## src/rtl/axil_master_ctrl.sv

```systemverilog
// Single-outstanding AXI4-Lite master: turns one command into a full write
// (AW+W, then B) or read (AR, then R) transaction and returns the response.
module axil_master_ctrl #(
    parameter int ADDR_WIDTH = 6,
    parameter int DATA_WIDTH = 32
) (
    input  logic                      ACLK,
    input  logic                      ARESET,
    input  logic                      CMD_VALID,
    output logic                      CMD_READY,
    input  logic                      CMD_WRITE,
    input  logic [ADDR_WIDTH-1:0]     CMD_ADDR,
    input  logic [DATA_WIDTH-1:0]     CMD_WDATA,
    input  logic [DATA_WIDTH/8-1:0]   CMD_WSTRB,
    output logic                      RSP_VALID,
    output logic [DATA_WIDTH-1:0]     RSP_RDATA,
    output logic [1:0]                RSP_RESP,
    output logic [ADDR_WIDTH-1:0]     M_AWADDR,
    output logic                      M_AWVALID,
    input  logic                      M_AWREADY,
    output logic [DATA_WIDTH-1:0]     M_WDATA,
    output logic [DATA_WIDTH/8-1:0]   M_WSTRB,
    output logic                      M_WVALID,
    input  logic                      M_WREADY,
    input  logic [1:0]                M_BRESP,
    input  logic                      M_BVALID,
    output logic                      M_BREADY,
    output logic [ADDR_WIDTH-1:0]     M_ARADDR,
    output logic                      M_ARVALID,
    input  logic                      M_ARREADY,
    input  logic [DATA_WIDTH-1:0]     M_RDATA,
    input  logic [1:0]                M_RRESP,
    input  logic                      M_RVALID,
    output logic                      M_RREADY
);

    typedef enum logic [2:0] {IDLE, WR_REQ, WR_RESP, RD_REQ, RD_DATA, RSP} state_t;

    state_t                  state;
    logic [ADDR_WIDTH-1:0]   addr_q;
    logic                    aw_left;
    logic                    w_left;

    // Ready is gated by reset so it reads 0 during reset and 1 right after release.
    assign CMD_READY = (state == IDLE) && !ARESET;
    assign M_AWADDR  = addr_q;
    assign M_ARADDR  = addr_q;

    // A request channel is still pending after this edge unless it handshakes now.
    assign aw_left = M_AWVALID && !M_AWREADY;
    assign w_left  = M_WVALID && !M_WREADY;

    always_ff @(posedge ACLK) begin
        if (ARESET) begin
            state     <= IDLE;
            addr_q    <= '0;
            M_WDATA   <= '0;
            M_WSTRB   <= '0;
            M_AWVALID <= 1'b0;
            M_WVALID  <= 1'b0;
            M_BREADY  <= 1'b0;
            M_ARVALID <= 1'b0;
            M_RREADY  <= 1'b0;
            RSP_VALID <= 1'b0;
            RSP_RDATA <= '0;
            RSP_RESP  <= '0;
        end else begin
            case (state)
                IDLE: begin
                    if (CMD_VALID) begin
                        addr_q  <= CMD_ADDR;
                        M_WDATA <= CMD_WDATA;
                        M_WSTRB <= CMD_WSTRB;
                        if (CMD_WRITE) begin
                            M_AWVALID <= 1'b1;
                            M_WVALID  <= 1'b1;
                            state     <= WR_REQ;
                        end else begin
                            M_ARVALID <= 1'b1;
                            state     <= RD_REQ;
                        end
                    end
                end
                WR_REQ: begin
                    M_AWVALID <= aw_left;
                    M_WVALID  <= w_left;
                    if (!aw_left && !w_left) begin
                        M_BREADY <= 1'b1;
                        state    <= WR_RESP;
                    end
                end
                WR_RESP: begin
                    if (M_BVALID) begin
                        M_BREADY  <= 1'b0;
                        RSP_RESP  <= M_BRESP;
                        RSP_RDATA <= '0;
                        RSP_VALID <= 1'b1;
                        state     <= RSP;
                    end
                end
                RD_REQ: begin
                    if (M_ARREADY) begin
                        M_ARVALID <= 1'b0;
                        M_RREADY  <= 1'b1;
                        state     <= RD_DATA;
                    end
                end
                RD_DATA: begin
                    if (M_RVALID) begin
                        M_RREADY  <= 1'b0;
                        RSP_RESP  <= M_RRESP;
                        RSP_RDATA <= M_RDATA;
                        RSP_VALID <= 1'b1;
                        state     <= RSP;
                    end
                end
                RSP: begin
                    RSP_VALID <= 1'b0;
                    state     <= IDLE;
                end
                default: state <= IDLE;
            endcase
        end
    end

endmodule
```

## config.mk

```make
export PLATFORM = asap7
export DESIGN_NAME = axil_master_ctrl
export DESIGN_NICKNAME = d
export VERILOG_FILES = /design/src/rtl/axil_master_ctrl.sv
export SDC_FILE = /design/constraint.sdc
export NUM_CORES = 1
export LEC_CHECK = 0
export ABC_AREA = 1
export BUFFER_PORTS_ARGS = -buffer_cell BUFx2_ASAP7_75t_R
export CORE_UTILIZATION = 51
export CORNER = WC
export DETAILED_ROUTE_END_ITERATION = 12
export PLACE_DENSITY = 0.88
export SLEW_MARGIN = 15
export SYNTH_ARGS = -nofsm -noshare
export SYNTH_HDL_FRONTEND = slang
export SYNTH_SLANG_ARGS = --single-unit
```

## constraint.sdc

```tcl
# times in ps, capacitances in fF
create_clock -name ACLK -period 430 [get_ports ACLK]
set_input_delay 64.5 -clock ACLK [delete_from_list [all_inputs] [get_ports ACLK]]
set_output_delay 64.5 -clock ACLK [all_outputs]
set_load 10 [all_outputs]
```

## Word-level counts from Yosys, hierarchy flattened

Cells that the tools add are included.

| cells by class | value |
|---|---|
| equal/unequal tests | 12 |
| mux-type cells | 30 |
| reductions and logical operators | 24 |

Operators by type and width:

| cell | number |
|---|---|
| $mux W32 | 2 |
| $pmux W32 S2 | 1 |
| $mux W3 | 5 |
| $pmux W3 S5 | 1 |
| $reduce_and A3 Y1 | 5 |
| $ne A2 B2 Y1 const B | 7 |
| $mux W1 | 11 |
| $pmux W1 S2 | 5 |
| $reduce_bool A2 Y1 | 5 |
| $eq A3 B2 Y1 const B | 2 |
| $eq A3 B3 Y1 const B | 2 |
| $mux W2 | 3 |
| $logic_not A1 Y1 | 5 |
| $reduce_and A5 Y1 | 1 |
| $logic_and A1 B1 Y1 | 4 |
| $pmux W2 S2 | 1 |
| $reduce_and A4 Y1 | 1 |
| $eq A3 B1 Y1 const B | 1 |
| $logic_not A3 Y1 | 1 |
| $pmux W1 S3 | 1 |
| $reduce_bool A3 Y1 | 1 |
| $reduce_and A2 Y1 | 1 |

| word-level totals | value |
|---|---|
| bits in registers | 85 |
| bits of input ports | 87 |
| output and inout port bits | 89 |
| logic and storage cells | 78 |

## Longest topological paths before layout

Gate-level depths: netlist (run 1).

| logic depth | value |
|---|---|
| depth after elaboration | 6 |
| mapped depth | 9 |
| mapped depth without buffers | 7 |

## Worst setup path before layout (run 1)

Ideal clock, no wire load.

| path | value |
|---|---|
| path type | reg-to-reg |
| start | register state[0] |
| end | register RSP_RDATA[22] |
| library setup time | 30.0 ps |
| arrival | 383.3 ps |
| required time | 400.0 ps |
| setup slack | 16.8 ps |
| cell stages (with the launch flop) | 9 |
| buffers on the path | 2 |
| clock period less this slack | 413.2 ps |
| cell sequence | DFFHQNx1 > NAND2x2 > NOR2x2 > AND2x4 > BUFx6f > NOR2x2 > BUFx12f > AOI22x1 > NOR2x2 |

| between the ends | value |
|---|---|
| longest elaborated chain between the ends | 3 |
| elaborated cells between the ends (all ways) | 7 |
| those cells by class | eq/ne (4); mux (1); reduce/logical (2) |

Ends and longest elaborated chain:

| element | line | RTL |
|---|---|---|
| start: declaration | 39 | `state_t state;` |
| start signal: assignment | 55 | `state <= IDLE;` |
| start signal: assignment | 77 | `state <= WR_REQ;` |
| start signal: assignment | 80 | `state <= RD_REQ;` |
| $eq A3 B3 Y1 or $eq A3 B2 Y1 (tied branches) | 68 | `case (state)` |
| $ne A2 B2 Y1 (no source line) or $reduce_bool A2 Y1 (tied branches) | n/a |  |
| $reduce_and A3 Y1 (no source line) | n/a |  |
| end signal: assignment | 65 | `RSP_RDATA <= '0;` |
| end signal: assignment | 96 | `RSP_RDATA <= '0;` |
| end signal: assignment | 112 | `RSP_RDATA <= M_RDATA;` |
| end: declaration | 16 | `output logic [DATA_WIDTH-1:0] RSP_RDATA,` |

Several ways; a longest one is shown, not always the timed one.
A chain may end at the register's enable or synchronous reset.

## Worst setup path in the final report (run 1)

| path | value |
|---|---|
| start | register state[2] |
| end | register RSP_RDATA[24] |

Same word-level chain as after synthesis.

==> impl_results.md, run 1 <==
* Outcome: finished, final reports clean
* Switching part of the total at 46.1%
* Total congestion overflow at 0
* Number of remaining DRC errors at 0
* Num Clock Sinks at 85
* Drt first pass iters at 2
* Final worst slack at 11.5 ps
* HPWL after DPL at 918 um
* CP Launch Type: flop
* Worst EP arrival at 508 ps
* Layout area overhead at 24.5%
* Tot GR Track Use at 9.21%
* Slew margin rel. at 46.3%
* Setup_tns at 0 ps
* M3 Use GR at 18.7%
* Vias at 4304
* DR iter-0 viols at 101
* Ys Warns at 1
* Crit. End Element: flop
* Worst Path Class, Setup: reg2reg
* Largest net degree at the start of global routing at 45
* Clk slew on worst S/H paths at 38 ps
* Synth area leader: DFFHQNx1
* H-tree depth at 3
* GPL Wtd Cong at 0.549
* Worst-Skew Late Latency at 93 ps
* Fin. max-slew vios at 0
* Vias/cell at 6.04
* Tmin final at 419 ps
* Drt wl/cell at 1.77 um
* Nets at 715
* Share of layout cells above drive strength 1 at 52.6%
* Post-route cell area at 75.2 um2
* Top Usage Layer GRT: M3
* Die Ht at 12.9 um
* Max frequency at 2.39 GHz
* Cell Area, Placed at 70.0 um2
* Die area at 166 um2
* Largest cells by area after synthesis: DFFHQNx1 (41%), OA211x2 (8.1%), BUFx2 (7.8%)
* Worst-Margin Slew at 172 ps
* VDD IR max at 6.20 mV
* Logic pwr share at 53.5%
* Hold Path Class: in2reg
* Psw at 423 uW
* GRT M2 Usage at 18.3%
* Netlist cell types at 25
* Clock Power Share at 14.9%
* Final Hold Viols at 0
* Initial Util at 51.6%
* CTS tree: done
* Number of cells produced by synthesis at 465
* Antenna Nets Post-Route at 0
* Post-synth top area share at 41.0%
* Clock Skew at 5.94 ps
* Clock root buffer: BUFx4
* Number of CTS-inserted buffers at 9
* IO Port Bufs at 175
* Vias in the first global route at 4439
* Power per cell area at 12200 nW/um2
* Final worst-path cycle share at 97.3%
* Mapped cell area at 60.4 um2
* Routed WL at 1.26 mm
* RSZ-0062 raised after global routing: no
* Clock tree buffer depth at 2
* Post-place setup slack at 16.0 ps
* Seq/Total Area, Yosys at 41.0%
* # diodes at 0
* Row count at 40
* Seq pwr share at 31.6%
* Post-synthesis average cell area at 0.130 um2
* First-pass GRT wire length at 2.00 mm
* # IOs at 176
* Max FO, Critical Path at 16
* Die W at 12.9 um
* Max-cap violations at 0
* Syn Nets at 552
* CP required at 519 ps
* Seq cells post-synth at 85
* Setup violations, final at 0
* Grt M4 use at 3.19%
* Int Pwr at 493 uW
* P_leak at 963 nW
* Core ar. at 117 um2
==> state kept, by name, indices dropped and copies added (netlist names) <==
name / cells
M_WDATA: 32
RSP_RDATA: 32
M_ARADDR: 6
M_WSTRB: 4
state: 3
RSP_RESP: 2
M_ARVALID: 1
M_AWVALID: 1
M_BREADY: 1
M_RREADY: 1
M_WVALID: 1
RSP_VALID: 1
==> cell families (layout without fill, tap and decap cells) <==
group	Yosys count	in the layout	share of synthesized area [%]
buf+inv	167	335	17.8
simple gates	116	116	21.3
compound gates	97	97	19.9
flops	85	85	41.0
==> metal layers <==
metal / part of all wire (%) / routed length, um
M4: 9.7 / 122
M5: 8.0 / 101
M7: 0 / 0
M2: 33 / 417
M3: 49 / 618
M6: 0 / 0
==> worst max-delay path, stage by stage, from the launching register on <==
cell      delay [ps]
DFFHQNx1         103
BUFx3             45
BUFx2             40
AND4x1            67
NOR2x2            34
BUFx5             58
AOI22x1           41
NOR2x2            22
==> cells in the mapped netlist <==
| library cell | n |
|---|---|
| BUFx3 | 1 |
| AOI21x1 | 12 |
| AND2x2 | 7 |
| NOR2x2 | 32 |
| OR3x1 | 2 |
| OAI21x1 | 3 |
| AND4x1 | 1 |
| BUFx12f | 5 |
| DFFHQNx1 | 85 |
| OA211x2 | 42 |
| INVx1 | 91 |
| BUFx6f | 4 |
| NAND2x1 | 48 |
| AND3x1 | 2 |
| NAND2x2 | 3 |
| BUFx2 | 65 |
| AO21x1 | 6 |
| NOR2x1 | 11 |
| NOR3x1 | 4 |
| OR2x2 | 1 |
| NAND3x1 | 4 |
| AOI22x1 | 32 |
| OA21x2 | 2 |
| INVx2 | 1 |
| AND2x4 | 1 |
==> metrics by stage <==
stage                     cells  hold WS [ps]  power [mW]  util, %
after floorplan             465          72.5       0.745        -
after global placement      658          77.8       0.768     59.8
after detailed placement    658          80.3       0.773     59.8
after CTS                   705         0.248       0.911     63.6
after global routing        713        0.0517       0.945     64.2
final                       713          4.78       0.917     64.2
==> placed cells by master (no fill, tap or decap), types with 7 or more instances in the layout <==
cell        n
AND2x2      7
AOI21x1    12
AOI22x1    32
BUFx2     218
BUFx4      10
DFFHQNx1   85
INVx1      90
NAND2x1    48
NOR2x1     11
NOR2x2     32
OA211x2    42
==> path summary, 6_finish.rpt <==
check	slack, ps	cells past startpoint	to	startpoint
hold / removal	5	3	RSP_RESP[0]	M_BRESP[0]
hold reg to reg	80	1	M_BREADY	M_BREADY
setup / recovery	11	7	RSP_RDATA[24]	state[2]
setup reg to reg	11	7	RSP_RDATA[24]	state[2]
==> power groups by stage <==
stage	registers, mW	clock network (mW)	logic, mW
2_1_floorplan	0.297	0	0.449
3_3_place_gp	0.301	0	0.467
3_5_place_dp	0.302	0	0.471
4_1_cts	0.290	0.138	0.483
5_1_grt	0.293	0.143	0.508
6_report	0.290	0.137	0.491
==> layout make-up <==
type,instances,area (um2)
Fill cell,550,42.0
Multi-Input combinational cell,213,24.9
Clock buffer,13,1.94
Sequential cell,85,24.8
Tap cell,80,2.33
Timing Repair Buffer,227,17.0
Clock inverter,3,0.262
Inverter,92,4.05
==> timing repair <==
action	4_1_cts	5_1_grt
hold endpoints to repair	28	5
hold buffers	28	5
setup endpoints to repair	1	31
pin swaps	0	1
setup buffers	3	3
gates resized for setup	0	7
cloned	0	0
Power figures use the tool's default switching activity.
==> inputs of run 2 (changes only) <==
Settings changed: CORE_ASPECT_RATIO set to 1.2.
==> run 2 against run 1 <==
Effect of this change: final cell count is 0.84% higher; critical path depth down 3; clock skew is 0.11 ps higher; highest routed layer unchanged; cell area up 0.23%; first-iteration DRC count is 3.0% higher; sequential share of layout area shrank 0.076 points; largest power group unchanged; critical endpoint is now CMD_READY.
==> impl_results.md, run 2 (synthesis gave the netlist of run 1 again) <==
* Fill count at 512
* Fin. max-slew vios at 0
* CP required at 366 ps
* Die Ht at 13.9 um
* Vias at 4341
* VDD IR max at 7.16 mV
* Number of remaining DRC errors at 0
* Power Total at 912 uW
* First-pass GRT wire length at 2.02 mm
* # diodes at 0
* Antenna Nets Post-Route at 0
* CTS tree: done
* Nets at 715
* Power per cell area at 12100 nW/um2
* Worst EP arrival at 347 ps
* Worst-Margin Slew at 163 ps
* Setup violations, final at 0
* Worst Path Class, Setup: reg2out
* Total congestion overflow at 0
* Int Pwr at 489 uW
* GPL Wtd Cong at 0.547
* Max frequency at 2.43 GHz
* Seq pwr share at 31.8%
* Slew margin rel. at 48.9%
* Clock root buffer: BUFx4
* Routed WL at 1.27 mm
* Worst r2r path cells at 7
* Most frequent cells in the layout: BUFx2 (219), INVx1 (90), DFFHQNx1 (85)
* Die area at 166 um2
* Initial Util at 52.7%
* P_leak at 963 nW
* IO Port Bufs at 175
* H-tree depth at 3
* Tot GR Track Use at 9.37%
* HPWL after DPL at 956 um
* Layout area overhead at 24.8%
* Hold Path Stages at 3
* Largest net degree at the start of global routing at 45
* DR iter-0 viols at 104
* Drt wl/cell at 1.77 um
* Vias/cell at 6.04
* # IOs at 176
* Row count at 43
* Vias in the first global route at 4325
* Number of CTS-inserted buffers at 9
* Setup_tns at 0 ps
* Clock Power Share at 14.7%
* Worst-Skew Late Latency at 92 ps
* Share of layout cells above drive strength 1 at 52.6%
* Final worst slack at 18.6 ps
* Clock tree buffer depth at 2
* Multi-input logic area at 24.9 um2
* Post-route cell area at 75.4 um2
* Hold WS at 13.0 ps
* RSZ-0062 raised after global routing: no
* Final worst-path cycle share at 95.7%
* Core ar. at 115 um2
* Worst flop-to-flop path startpoint: state[2]
* Switching part of the total at 46.2%
* Flop2flop setup slack at 19 ps
* Psw at 422 uW
* Most common cell after layout, fill and taps aside: BUFx2
* Clock Skew at 6.04 ps
* Tmin final at 411 ps
* Drt first pass iters at 3
* Cell Area, Placed at 70.4 um2
* Max FO, Critical Path at 6
* Hold Path Class: in2reg
* Min-delay src: M_ARREADY
* Num Clock Sinks at 85
* Post-place setup slack at 23.4 ps
* Crit. End Element: primary output
* Logic pwr share at 53.5%
* Hold Path End: M_RREADY
* Max-cap violations at 0
* Final Hold Viols at 0
* Reg2reg end: RSP_RDATA[6]
* Clk slew on worst S/H paths at 39 ps
* Sequential cell area at 24.8 um2
* CP Launch Type: flop
* Die W at 11.9 um
* Outcome: finished, final reports clean
-- run 2: changes by cell type in the layout (fill, tap and decap cells not counted), sizes merged --
cell / previous run / this run
BUF: 240 / 241
INV: 95 / 94
-- run 2: how the worst max path moves through the flow --
stage / startpoint / endpoint / slack (ps) / cells past startpoint
final: state[1] / CMD_READY / 19 / 4
after global routing: state[1] / CMD_READY / 5 / 4
after CTS: state[2] / CMD_READY / 6 / 4
after detailed placement: state[0] / RSP_RDATA[30] / 23 / 7
after global placement: state[0] / RSP_RDATA[30] / 34 / 7
after floorplan: state[0] / RSP_RDATA[22] / 17 / 8
-- run 2: area by class of cell --
cell class / instances / share of cell area (%)
clock buffers: 14 / 2.59
clock inverters: 2 / 0.290
inverters: 92 / 5.38
multi-input cells: 213 / 33.0
flip-flops and latches: 85 / 32.9
well taps: 86 / 3.33
repair buffers: 227 / 22.5
-- run 2: stage by stage --
stage               instances  utilization, %
global route              719            65.7
CTS                       717            65.5
floorplan                 465               -
detailed placement        665            61.4
finish                    719            65.7
global placement          665            61.4
-- run 2: power by group through the flow --
| stage | sequential [mW] | combinational (mW) | clock [mW] |
|---|---|---|---|
| 2_1_floorplan | 0.297 | 0.449 | 0 |
| 3_3_place_gp | 0.301 | 0.469 | 0 |
| 3_5_place_dp | 0.302 | 0.475 | 0 |
| 4_1_cts | 0.290 | 0.487 | 0.136 |
| 5_1_grt | 0.293 | 0.507 | 0.141 |
| 6_report | 0.290 | 0.488 | 0.134 |
-- run 2: critical path, cell delays in order (launching register included) --
cell      delay, ps
DFFHQNx1         92
INVx2            39
NOR2x2           33
AND2x2           36
BUFx2            53
-- run 2: repair_timing --
item                                   CTS  global route
gates resized for setup                  0             1
setup buffers                            3             1
hold buffers                            33             1
setup endpoints to repair                1            14
pin swaps                                0             1
endpoints found under the hold margin   33             1
-- run 2: layer usage --
layer | track usage, % | part of all wire (%) | wire length [um]
M7 | 0 | 0 | 0
M6 | 0 | 0 | 0
M5 | 3.20 | 4.8 | 61
M4 | 5.97 | 15 | 194
M3 | 17.9 | 46 | 591
M2 | 19.1 | 33 | 425
